**src/rtl/bar_chart_sequencer_pkg.sv**
```systemverilog
// Shared definitions for the bar chart sequencer: FSM state encoding, screen limits,
// default colours and the height clamp helper.
package bar_chart_sequencer_pkg;

   localparam int SCREEN_W = 320;
   localparam int SCREEN_H = 240;
   localparam int BAR_W    = 32;

   localparam logic [2:0] DEF_BAR_COLOUR = 3'b010;
   localparam logic [2:0] DEF_BG_COLOUR  = 3'b000;

   typedef enum logic [3:0] {
      ST_IDLE  = 4'd0,
      ST_CLEAR = 4'd1,
      ST_FETCH = 4'd2,
      ST_LATCH = 4'd3,
      ST_LOAD  = 4'd4,
      ST_DRAW  = 4'd5,
      ST_NEXT  = 4'd6,
      ST_DONE  = 4'd7
   } state_t;

   function automatic logic [6:0] clamp_height(input logic [6:0] i_h, input logic [6:0] i_max);
      clamp_height = (i_h > i_max) ? i_max : i_h;
   endfunction

endpackage

```
**src/rtl/bar_chart_sequencer_clear_sweep.sv**
```systemverilog
// Rectangle raster counter used to blank the chart region: x runs inner, y outer,
// o_last flags the bottom-right pixel of the rectangle.
module bar_chart_sequencer_clear_sweep (
   input  logic       i_clk,
   input  logic       i_resetn,
   input  logic       i_clr,
   input  logic       i_en,
   input  logic [8:0] i_x0,
   input  logic [7:0] i_y0,
   input  logic [8:0] i_w,
   input  logic [7:0] i_h,
   output logic [8:0] o_x,
   output logic [7:0] o_y,
   output logic       o_last
);

   logic [8:0] r_cx;
   logic [7:0] r_cy;
   logic       w_row_end;

   assign w_row_end = (r_cx == (i_w - 9'd1));
   assign o_last    = w_row_end && (r_cy == (i_h - 8'd1));
   assign o_x       = i_x0 + r_cx;
   assign o_y       = i_y0 + r_cy;

   // Raster position; wraps to the origin after the last pixel
   always_ff @(posedge i_clk or negedge i_resetn) begin
      if (!i_resetn) begin
         r_cx <= 9'd0;
         r_cy <= 8'd0;
      end else if (i_clr) begin
         r_cx <= 9'd0;
         r_cy <= 8'd0;
      end else if (i_en) begin
         if (w_row_end) begin
            r_cx <= 9'd0;
            r_cy <= o_last ? 8'd0 : (r_cy + 8'd1);
         end else begin
            r_cx <= r_cx + 9'd1;
         end
      end else begin
         r_cx <= r_cx;
         r_cy <= r_cy;
      end
   end

endmodule

```
**src/rtl/bar_chart_sequencer.sv**
```systemverilog
// Chart sequencer: blanks the chart region, then loads and runs an external bar drawer once per
// history entry, muxing blanking or drawer pixels onto a single registered VGA plot interface.
module bar_chart_sequencer
   import bar_chart_sequencer_pkg::*;
#(
   parameter int                  NUM_BARS   = 8,
   parameter int                  BAR_PITCH  = 40,
   parameter int                  CHART_X0   = 0,
   parameter int                  BASE_Y     = 200,
   parameter int                  MAX_H      = 100,
   parameter int                  COLOUR_W   = 3,
   parameter logic [COLOUR_W-1:0] BAR_COLOUR = COLOUR_W'(DEF_BAR_COLOUR),
   parameter logic [COLOUR_W-1:0] BG_COLOUR  = COLOUR_W'(DEF_BG_COLOUR),
   localparam int                 AW         = $clog2(NUM_BARS)
) (
   input  logic                i_clk,
   input  logic                i_resetn,
   input  logic                i_start,
   output logic [AW-1:0]       o_hist_addr,
   input  logic [6:0]          i_hist_data,
   output logic                o_drw_rst_n,
   output logic [8:0]          o_drw_start_x,
   output logic [7:0]          o_drw_start_y,
   output logic [6:0]          o_drw_height,
   output logic                o_drw_enable,
   input  logic [8:0]          i_drw_x,
   input  logic [7:0]          i_drw_y,
   input  logic                i_drw_done,
   output logic [8:0]          o_vga_x,
   output logic [7:0]          o_vga_y,
   output logic [COLOUR_W-1:0] o_vga_colour,
   output logic                o_vga_plot,
   output logic                o_busy,
   output logic                o_done
);

   if ((BASE_Y < MAX_H) || (BASE_Y >= SCREEN_H) || (BAR_W > BAR_PITCH) ||
       (CHART_X0 + NUM_BARS * BAR_PITCH > SCREEN_W)) begin : g_bad_geometry
      $error("bar_chart_sequencer: chart geometry does not fit the screen");
   end

   state_t                r_state;
   logic [AW-1:0]         r_idx;
   logic [6:0]            r_h;
   logic [8:0]            r_sx;
   logic [7:0]            r_sy;
   logic                  r_drw_rst_n;
   logic                  r_drw_en;
   logic                  r_plot;
   logic [8:0]            r_vx;
   logic [7:0]            r_vy;
   logic [COLOUR_W-1:0]   r_col;
   logic                  r_busy;
   logic                  r_done;

   logic                  w_clr_restart;
   logic                  w_clr_en;
   logic [8:0]            w_clr_x;
   logic [7:0]            w_clr_y;
   logic                  w_clr_last;
   logic [6:0]            w_h_clamp;

   assign w_clr_restart = (r_state == ST_IDLE) && i_start;
   assign w_clr_en      = (r_state == ST_CLEAR);
   assign w_h_clamp     = clamp_height(i_hist_data, 7'(MAX_H));

   bar_chart_sequencer_clear_sweep u_clear_sweep (
      .i_clk    (i_clk),
      .i_resetn (i_resetn),
      .i_clr    (w_clr_restart),
      .i_en     (w_clr_en),
      .i_x0     (9'(CHART_X0)),
      .i_y0     (8'(BASE_Y - MAX_H)),
      .i_w      (9'(NUM_BARS * BAR_PITCH)),
      .i_h      (8'(MAX_H + 1)),
      .o_x      (w_clr_x),
      .o_y      (w_clr_y),
      .o_last   (w_clr_last)
   );

   // Sequencer FSM with all outputs registered; the drawer is held cleared outside DRAW
   always_ff @(posedge i_clk or negedge i_resetn) begin
      if (!i_resetn) begin
         r_state     <= ST_IDLE;
         r_idx       <= '0;
         r_h         <= 7'd0;
         r_sx        <= 9'd0;
         r_sy        <= 8'd0;
         r_drw_rst_n <= 1'b0;
         r_drw_en    <= 1'b0;
         r_plot      <= 1'b0;
         r_vx        <= 9'd0;
         r_vy        <= 8'd0;
         r_col       <= BG_COLOUR;
         r_busy      <= 1'b0;
         r_done      <= 1'b0;
      end else begin
         r_done <= 1'b0;
         r_plot <= 1'b0;
         case (r_state)
            ST_IDLE: begin
               if (i_start) begin
                  r_state <= ST_CLEAR;
                  r_busy  <= 1'b1;
                  r_idx   <= '0;
               end else begin
                  r_state <= ST_IDLE;
               end
            end
            ST_CLEAR: begin
               r_plot  <= 1'b1;
               r_vx    <= w_clr_x;
               r_vy    <= w_clr_y;
               r_col   <= BG_COLOUR;
               r_state <= w_clr_last ? ST_FETCH : ST_CLEAR;
            end
            // hist_addr follows r_idx, so the RAM address is already valid in FETCH
            ST_FETCH: r_state <= ST_LATCH;
            ST_LATCH: begin
               r_h     <= w_h_clamp;
               r_sx    <= 9'(CHART_X0 + int'(r_idx) * BAR_PITCH);
               r_sy    <= 8'(BASE_Y - int'(w_h_clamp));
               r_state <= ST_LOAD;
            end
            ST_LOAD: begin
               r_drw_rst_n <= 1'b1;
               r_drw_en    <= 1'b1;
               r_state     <= ST_DRAW;
            end
            ST_DRAW: begin
               r_plot <= 1'b1;
               r_vx   <= i_drw_x;
               r_vy   <= i_drw_y;
               r_col  <= BAR_COLOUR;
               if (i_drw_done) begin
                  r_drw_rst_n <= 1'b0;
                  r_drw_en    <= 1'b0;
                  r_state     <= ST_NEXT;
               end else begin
                  r_state <= ST_DRAW;
               end
            end
            ST_NEXT: begin
               if (r_idx == AW'(NUM_BARS - 1)) begin
                  r_state <= ST_DONE;
                  r_done  <= 1'b1;
               end else begin
                  r_idx   <= r_idx + AW'(1);
                  r_state <= ST_FETCH;
               end
            end
            ST_DONE: begin
               r_busy  <= 1'b0;
               r_state <= ST_IDLE;
            end
            default: begin
               r_state     <= ST_IDLE;
               r_busy      <= 1'b0;
               r_drw_rst_n <= 1'b0;
               r_drw_en    <= 1'b0;
            end
         endcase
      end
   end

   assign o_hist_addr   = r_idx;
   assign o_drw_rst_n   = r_drw_rst_n;
   assign o_drw_start_x = r_sx;
   assign o_drw_start_y = r_sy;
   assign o_drw_height  = r_h;
   assign o_drw_enable  = r_drw_en;
   assign o_vga_x       = r_vx;
   assign o_vga_y       = r_vy;
   assign o_vga_colour  = r_col;
   assign o_vga_plot    = r_plot;
   assign o_busy        = r_busy;
   assign o_done        = r_done;

endmodule

```
**config.mk**
```make
export PLATFORM = asap7
export DESIGN_NAME = bar_chart_sequencer
export DESIGN_NICKNAME = d
export VERILOG_FILES = /design/src/rtl/bar_chart_sequencer_pkg.sv /design/src/rtl/bar_chart_sequencer_clear_sweep.sv /design/src/rtl/bar_chart_sequencer.sv
export SDC_FILE = /design/constraint.sdc
export NUM_CORES = 1
export LEC_CHECK = 0
export BUFFER_PORTS_ARGS = -buffer_cell BUFx2_ASAP7_75t_R
export CORE_ASPECT_RATIO = 1.75
export CORE_MARGIN = 2
export CORE_UTILIZATION = 29
export CORNER = WC
export CTS_CLUSTER_DIAMETER = 50
export DETAILED_ROUTE_END_ITERATION = 8
export REMOVE_ABC_BUFFERS = 1
export SYNTH_ARGS = -nofsm -noshare
export SYNTH_HDL_FRONTEND = slang
export SYNTH_SLANG_ARGS = --single-unit
```
**constraint.sdc**
```tcl
# times in ps, capacitances in fF
create_clock -name i_clk -period 430 [get_ports i_clk]
set_input_delay 86 -clock i_clk [delete_from_list [all_inputs] [get_ports i_clk]]
set_output_delay 86 -clock i_clk [all_outputs]
set_load 10 [all_outputs]
```
==> impl_metrics.toml, run 1 <==
[outcome]
status = "finished, final reports clean"

[final_layout]
n_antenna_cell = 0
seqCellArea_um2 = 24.6
drive_gt1_share_pct = 36.1
final_cells = 682
syn_to_final_growth_pct = 27.9
fillers = 927
multi_input_area_um2 = 22.8
final_nets = 576

[setup_path]
end_kind = "flip-flop"
criticalPathCategory = "reg2reg"
required_ps = 513
worstPathArrival_ps = 509
crit_fanout = 6
start_kind = "flip-flop"

[power]
p_leak_nw = 638
p_per_area_nw_per_um2 = 13000
power.total_uw = 872
vdd_drop_max_mv = 5.37

[drt]
drt-total-wl_mm = 1.23
dr.pass1.iters = 2
wl_per_cell_um = 1.81
drt_iter0_drc = 55
drc = 0
vias = 3895
vias_per_cell = 5.71
ant_nets = 0

[job]
cap_violations = 0

[grt]
grt_pass1_wl_mm = 1.92
first_global_vias = 3774
grt-ovfl-total = 0
grt_use_total_pct = 4.87
grt_max_degree = 32

[die]
die_x_um = 14.2
die_area_um2 = 308
core-area_um2 = 177
rows = 65
start_util_pct = 29.5
die_height_um = 21.8
io-pin-count = 80

[clock_network]
clockBufferDepth = 2
root_buffer = "BUFx4"
insertion_delay_ps = 91
clkSinkCount = 65
cts_buffers = 9
post_cts_resized = 0
clkTransAtPathRegs_ps = 33
tritoncts = "built"
htreeDepth = 3

[logic_synthesis]
synth.ff_latch_count = 65
synth_area_leader_cell = "DFFASRHQNx1"
synth-main-ff-cell = "DFFASRHQNx1"
synth_most_common_cell = "DFFASRHQNx1"
synth_top_area_share_pct = 47.1
ys_seq_area_share_pct = 47.1
synth.distinct_cells = 33
synth.top_cells.by_area = "DFFASRHQNx1 (47%), OA21x2 (5.7%), NAND2x1 (5.3%)"
syn_avg_cell_area_um2 = 0.136
synth_cells = 384
synth_common_cells = "DFFASRHQNx1 (65), INVx1 (61), NAND2x1 (32)"
yosysWarnings = 1
ys_async_sr_fraction_pct = 100
syn_area_um2 = 52.3

[sta]
clock.fmax_ghz = 2.35
fin_ws_ps = 4.29
clock_skew_ps = 6.50
hold_violations = 0
drv_slew = 0
min_period_ps = 426
fin_setup_tns_ps = 0
maxSlewHeadroom_pct = 49.9
tightest_slew_ps = 160
finalSetupViolCount = 0
grt_setup_unrepaired = "yes"
period_share_pct = 99.0

[placement]
hpwl_um = 989
routabilityCongestion = 0.545
dp_slack_ps = 3.57
dp.cells = 664
port_buffers = 74

[min_path]
hp-class = "in2async"
-- through the flow --
stage	hold slack (ps)	utilization, %	area [um^2]
3_5_place_dp	82.7	36.8	65.2
5_1_grt	8.03	37.8	66.9
4_1_cts	10.1	37.7	66.8
6_report	8.44	37.8	66.9
2_1_floorplan	57.8	-	53.2
3_3_place_gp	81.7	36.8	65.2
-- power by group --
group	leakage, nW	internal [mW]	switching [mW]
clock	24.4	0.0439	0.0488
combinational	464	0.186	0.355
sequential	150	0.211	0.0262
-- registers in the layout (all words and copies together) (netlist names) --
name and cells:
o_busy 1, o_done 1, o_drw_enable 1, o_drw_height 7
o_drw_start_x 6, o_drw_start_y 7, o_hist_addr 3, o_vga_colour 1
o_vga_plot 1, o_vga_x 9, o_vga_y 8, r_state 3
u_clear_sweep.r_cx 9, u_clear_sweep.r_cy 8
-- area by class of cell --
cell class,instances,share of cell area [%]
multi-input cells,228,34.1
inverters,61,4.01
flip-flops and latches,65,36.8
clock inverters,2,0.240
well taps,130,5.66
clock buffers,13,2.00
tie cells,70,4.57
repair buffers,113,12.6
-- worst max-delay path, stage by stage (launching register included) --
cell         delay, ps
DFFASRHQNx1         98
OR3x1               57
OR5x1              103
OA21x2              63
BUFx3               34
AO21x1              32
AO21x1              30
-- cell families (layout without fill, tap and decap cells) --
kind of cell	Yosys count	in the layout	share of synthesized area, %
AND/OR/NAND/NOR	123	123	21.3
AO/OA/AOI/OAI	94	94	18.9
buffers and inverters	89	189	9.14
flip-flops	65	65	47.1
XOR/XNOR	11	11	3.37
other	2	70	0.167
-- layer usage --
| layer | up-vias | global-route usage (%) | wire, um |
|---|---|---|---|
| M7 | - | 0 | 0 |
| M6 | 0 | 0 | 0 |
| M5 | 0 | 1.87 | 55 |
| M4 | 47 | 1.92 | 106 |
| M3 | 177 | 10.7 | 658 |
| M2 | 2166 | 9.07 | 410 |
| M1 | 1505 | - | - |
-- layout by cell type, fill, tap and decap left out, drive strengths merged, types with 7 or more instances in the layout --
cell type	netlist	layout
NAND2	32	32
OR2	7	7
DFFASRHQN	65	65
XNOR2	7	7
OA21	29	29
OR3	23	23
TIEHI	1	65
AND3	17	17
AOI21	8	8
BUF	28	126
NOR2	17	17
INV	61	63
OAI21	10	10
AND2	13	13
AO21	31	31
-- path summary, 6_finish.rpt --
path	start	to	slack [ps]	cells after the start
max	u_clear_sweep.r_cx[5]$_DFFE_PN0P_	u_clear_sweep.r_cy[2]$_DFFE_PN0P_	4	6
min	i_resetn	o_drw_height[0]$_DFFE_PN0P_	8	1
max reg2reg	u_clear_sweep.r_cx[5]$_DFFE_PN0P_	u_clear_sweep.r_cy[2]$_DFFE_PN0P_	4	6
min reg2reg	o_busy$_DFFE_PN0P_	o_busy$_DFFE_PN0P_	82	1
max in group asynchronous	i_resetn	u_clear_sweep.r_cx[0]$_DFFE_PN0P_	286	2
min in group i_clk	i_hist_data[1]	o_drw_height[1]$_DFFE_PN0P_	34	2
-- what timing repair did --
item                                   4_1_cts  5_1_grt
hold buffers                                 0        0
setup buffers                                1        2
setup endpoints to repair                    2        5
pin swaps                                    1        6
endpoints found under the hold margin        0        0
(Power assumes the default switching activity.)
==> run 2, diff against run 1 <==
--- a/config.mk
+++ b/config.mk
@@ -6,13 +6,16 @@
 export NUM_CORES = 1
 export LEC_CHECK = 0
 export BUFFER_PORTS_ARGS = -buffer_cell BUFx2_ASAP7_75t_R
+export CAP_MARGIN = 30
 export CORE_ASPECT_RATIO = 1.75
 export CORE_MARGIN = 2
-export CORE_UTILIZATION = 29
+export CORE_UTILIZATION = 50
 export CORNER = WC
 export CTS_CLUSTER_DIAMETER = 50
 export DETAILED_ROUTE_END_ITERATION = 8
+export PLACE_DENSITY = 0.77
 export REMOVE_ABC_BUFFERS = 1
+export SETUP_SLACK_MARGIN = 30.0
 export SYNTH_ARGS = -nofsm -noshare
 export SYNTH_HDL_FRONTEND = slang
 export SYNTH_SLANG_ARGS = --single-unit
==> impl_metrics.toml, run 2 (synthesized netlist as in run 1, its figures left out) <==
[outcome]
status = "finished with violations"
violations = "setup timing"

[sta]
period_share_pct = 100
hold_violations = 0
maxSlewHeadroom_pct = 58.1
fin_hold_ws_ps = 4.61
grt_setup_unrepaired = "yes"
drv_slew = 0
clock.fmax_ghz = 2.32
fin_ws_ps = -1.01
clock_skew_ps = 6.55
min_period_ps = 431
tightest_slew_ps = 134
finalSetupViolCount = 2

[setup_path]
crit_fanout = 7
worstPathArrival_ps = 516
r2r_slack_ps = -1
criticalPathCategory = "reg2reg"
r2r-end = "u_clear_sweep.r_cy[2]$_DFFE_PN0P_"
critPathMostFrequentCell = "AO21x1"
reg2reg_from = "u_clear_sweep.r_cx[0]$_DFFE_PN0P_"
max_stage_delay_ps = 109
end_kind = "flip-flop"
worstPathCellList = "OR3x1, OR5x1, OA21x2, BUFx3, AO21x1, AO21x1"
required_ps = 515
slowest_stage = "OR5x1"
r2r_cells = 6
start_kind = "flip-flop"

[drt]
vias_per_cell = 5.96
drt_iter0_drc = 88
wl_m3_um = 614
highest-signal-layer = "M5"
routedLengthm2_um = 376
vias = 3944
ant_nets = 0
drc = 0
wl_per_cell_um = 1.71
dr.pass1.iters = 2
m4_wirelength_um = 81
drt-total-wl_mm = 1.14

[grt]
first_global_vias = 3667
grt_pass1_wl_mm = 1.79
grt-ovfl-total = 0
grt_max_degree = 29
grt_use_total_pct = 6.75

[clock_network]
clockBufferDepth = 2
ctsHoldBuffers = 0
clkSinkCount = 65
tritoncts = "built"
htreeDepth = 3
root_buffer = "BUFx4"
insertion_delay_ps = 91
clkTransAtPathRegs_ps = 35
cts_buffers = 9

[die]
core-area_um2 = 101
io-pin-count = 80
die_height_um = 17.5
rows = 49
die_x_um = 11.7
die_area_um2 = 206
start_util_pct = 51.6

[final_layout]
layout_commonest_cell = "BUFx2"
final_nets = 587
drive_gt1_share_pct = 37.9
final_core_util_pct = 66.5
fillers = 573
syn_to_final_growth_pct = 29.0
final_cell_mix = "BUFx2 (112), DFFASRHQNx1 (65), TIEHIx1 (65)"
n_antenna_cell = 0

[job]
cap_violations = 0

[placement]
routabilityCongestion = 0.543
hpwl_um = 883
port_buffers = 74

[min_path]
hp-class = "in2async"

[power]
vdd_drop_max_mv = 3.30
p_leak_nw = 672
p_per_area_nw_per_um2 = 13300
==> run 2: final cells by class <==
| class | instances | area (um^2) | area share [%] |
|---|---|---|---|
| clock inverters | 4 | 0.379 | 0.562 |
| clock buffers | 12 | 1.53 | 2.27 |
| multi-input cells | 228 | 22.9 | 33.9 |
| repair buffers | 124 | 9.45 | 14.0 |
| inverters | 61 | 2.70 | 4.00 |
| flip-flops and latches | 65 | 24.6 | 36.5 |
| well taps | 98 | 2.86 | 4.23 |
| tie cells | 70 | 3.06 | 4.54 |
==> run 2: power by group <==
part	switching, mW	internal, mW
clock	0.0539	0.0565
combinational	0.357	0.195
sequential	0.0261	0.211
==> run 2: how the worst max path moves through the flow <==
stage                                      start                           endpoint  slack (ps)  cells after the start
6_report       u_clear_sweep.r_cx[0]$_DFFE_PN0P_  u_clear_sweep.r_cy[2]$_DFFE_PN0P_          -1                      6
5_1_grt        u_clear_sweep.r_cx[0]$_DFFE_PN0P_  u_clear_sweep.r_cy[6]$_DFFE_PN0P_          -6                      5
2_1_floorplan               r_state[2]$_DFF_PN0_  u_clear_sweep.r_cy[6]$_DFFE_PN0P_        -168                      5
3_3_place_gp   u_clear_sweep.r_cx[2]$_DFFE_PN0P_  u_clear_sweep.r_cy[6]$_DFFE_PN0P_           6                      5
3_5_place_dp   u_clear_sweep.r_cx[0]$_DFFE_PN0P_  u_clear_sweep.r_cy[6]$_DFFE_PN0P_          -2                      5
4_1_cts        u_clear_sweep.r_cx[5]$_DFFE_PN0P_  u_clear_sweep.r_cy[6]$_DFFE_PN0P_           3                      5
==> run 2: through the flow <==
stage	cells	power, mW	TNS [ps]	cell area, um^2	setup WS [ps]
global placement	627	0.775	0	64.0	6.33
global route	662	0.930	-13.0	67.5	-5.92
CTS	655	0.897	0	66.8	2.87
floorplan	424	0.666	-6282	53.2	-168
finish	662	0.900	-1.72	67.5	-1.01
detailed placement	627	0.779	-1.75	64.0	-1.75
==> run 2: repair_timing <==
item / in CTS / in global routing
resized for setup: 2 / 7
setup buffers: 12 / 7
endpoints found under the setup margin: 27 / 30
hold endpoints to repair: 0 / 0
pin swaps: 6 / 12
==> run 2: worst max-delay path: cells and delay by family, from the launching register on <==
family                 cells  cell delay [ps]
and+or+nand+nor            2              171
AOI/OAI and AO/OA          3              123
DFF                        1               97
buffers and inverters      1               34
==> run 2: metal layers <==
metal / global-route usage, % / vias to the layer above
M1: - / 1528
M2: 13.0 / 2162
M3: 14.9 / 197
M4: 1.95 / 57
M5: 2.80 / 0
M6: 0 / 0
M7: 0 / -
==> run 3, diff against run 2 <==
--- a/config.mk
+++ b/config.mk
@@ -9,11 +9,10 @@
 export CAP_MARGIN = 30
 export CORE_ASPECT_RATIO = 1.75
 export CORE_MARGIN = 2
-export CORE_UTILIZATION = 50
+export CORE_UTILIZATION = 40
 export CORNER = WC
 export CTS_CLUSTER_DIAMETER = 50
 export DETAILED_ROUTE_END_ITERATION = 8
-export PLACE_DENSITY = 0.77
 export REMOVE_ABC_BUFFERS = 1
 export SETUP_SLACK_MARGIN = 30.0
 export SYNTH_ARGS = -nofsm -noshare
==> impl_metrics.toml, run 3 (synthesized netlist as in run 1, its figures left out) <==
[clock_network]
root_buffer = "BUFx4"
cts_buffers = 9
clkSinkCount = 65
insertion_delay_ps = 92
clkTransAtPathRegs_ps = 37
tritoncts = "built"
clockBufferDepth = 2
htreeDepth = 3

[final_layout]
final_nets = 585
drive_gt1_share_pct = 38.6
final_cells = 672
fillers = 744
final_cell_mix = "BUFx2 (108), DFFASRHQNx1 (65), TIEHIx1 (65)"
layout_commonest_cell = "BUFx2"
n_antenna_cell = 0
syn_to_final_growth_pct = 29.8

[drt]
drt_iter0_drc = 87
ant_nets = 0
dr.pass1.iters = 2
vias = 3910
drc = 0
wl_m3_um = 610
vias_per_cell = 5.82
routedLengthm2_um = 408
wl_per_cell_um = 1.73
highest-signal-layer = "M5"
drt-total-wl_mm = 1.16
m4_wirelength_um = 72

[sta]
maxSlewHeadroom_pct = 54.0
grt_setup_unrepaired = "yes"
finalSetupViolCount = 0
clock_skew_ps = 6.72
fin_ws_ps = 9.52
drv_slew = 0
min_period_ps = 420
hold_violations = 0
clock.fmax_ghz = 2.38
tightest_slew_ps = 147
period_share_pct = 97.8
fin_setup_tns_ps = 0

[setup_path]
required_ps = 514
criticalPathCategory = "reg2reg"
worstPathCellList = "OR3x1, OR5x1, OA21x2, BUFx3, AO21x1, AO21x1"
critPathBufInv = 1
slowest_stage = "OR5x1"
end_kind = "flip-flop"
critPathMostFrequentCell = "AO21x1"
crit_fanout = 6
critPathTopFamily = "simple AND/OR/NAND/NOR gates"
worstPathArrival_ps = 505
start_kind = "flip-flop"
max_stage_delay_ps = 103

[power]
p_leak_nw = 673
p_per_area_nw_per_um2 = 13200
vdd_drop_max_mv = 3.42

[placement]
port_buffers = 74
dp.cells = 643
hpwl_um = 913
routabilityCongestion = 0.522
dp_slack_ps = 3.13

[outcome]
status = "finished, final reports clean"

[grt]
grt_use_total_pct = 5.86
grt-ovfl-total = 0
grt_pass1_wl_mm = 1.86
grt_max_degree = 37
first_global_vias = 3758

[die]
core-area_um2 = 128
rows = 55
start_util_pct = 41.0
io-pin-count = 80
die_x_um = 12.6
die_height_um = 19.1
die_area_um2 = 242

[job]
cap_violations = 0

[min_path]
hp-class = "in2async"
==> run 3: power by group <==
part           switching, mW  total, mW  internal [mW]  leakage [nW]
clock network         0.0539      0.102         0.0481          29.8
logic                  0.359      0.555          0.195           494
registers             0.0257      0.237          0.211           150
==> run 3: worst paths after layout <==
path | from | to | slack [ps] | depth (start not counted)
hold / removal | i_resetn | o_drw_start_x[6]$_DFFE_PN0P_ | 6 | 1
setup reg to reg | u_clear_sweep.r_cx[2]$_DFFE_PN0P_ | u_clear_sweep.r_cy[2]$_DFFE_PN0P_ | 10 | 6
min in group i_clk | i_hist_data[1] | o_drw_height[1]$_DFFE_PN0P_ | 32 | 2
setup / recovery | u_clear_sweep.r_cx[2]$_DFFE_PN0P_ | u_clear_sweep.r_cy[2]$_DFFE_PN0P_ | 10 | 6
hold reg to reg | o_drw_start_y[3]$_DFFE_PN0P_ | o_drw_start_y[3]$_DFFE_PN0P_ | 84 | 1
max in group asynchronous | i_resetn | o_vga_x[2]$_DFFE_PN0P_ | 289 | 2
==> run 3: metal layers <==
layer,global-route usage [%],vias up
M7,0,-
M3,12.9,176
M5,2.77,0
M2,11.1,2147
M6,0,0
M1,-,1524
M4,1.61,63
==> run 3: through the flow <==
step	hold WS [ps]	cell area [um^2]	total power, mW	utilization [%]
floorplan	57.8	53.2	0.666	-
global placement	81.9	64.5	0.777	50.6
detailed placement	84.8	64.5	0.781	50.6
CTS	5.96	67.2	0.890	52.7
global route	2.35	67.9	0.927	53.3
finish	6.28	67.9	0.893	53.3
==> run 3: layout make-up <==
type	instances	area [um^2]	share of cell area (%)
Tie cell	70	3.06	4.51
Tap cell	110	3.21	4.72
Clock inverter	5	0.452	0.666
Inverter	61	2.70	3.97
Sequential cell	65	24.6	36.3
Multi-Input combinational cell	228	23.2	34.2
Clock buffer	11	1.30	1.91
Timing Repair Buffer	122	9.30	13.7
==> run 3: what timing repair did <==
item / 4_1_cts / 5_1_grt
hold buffers: 0 / 0
gates resized for setup: 7 / 11
setup buffers: 9 / 4
pin swaps: 15 / 12
setup endpoints to repair: 22 / 18
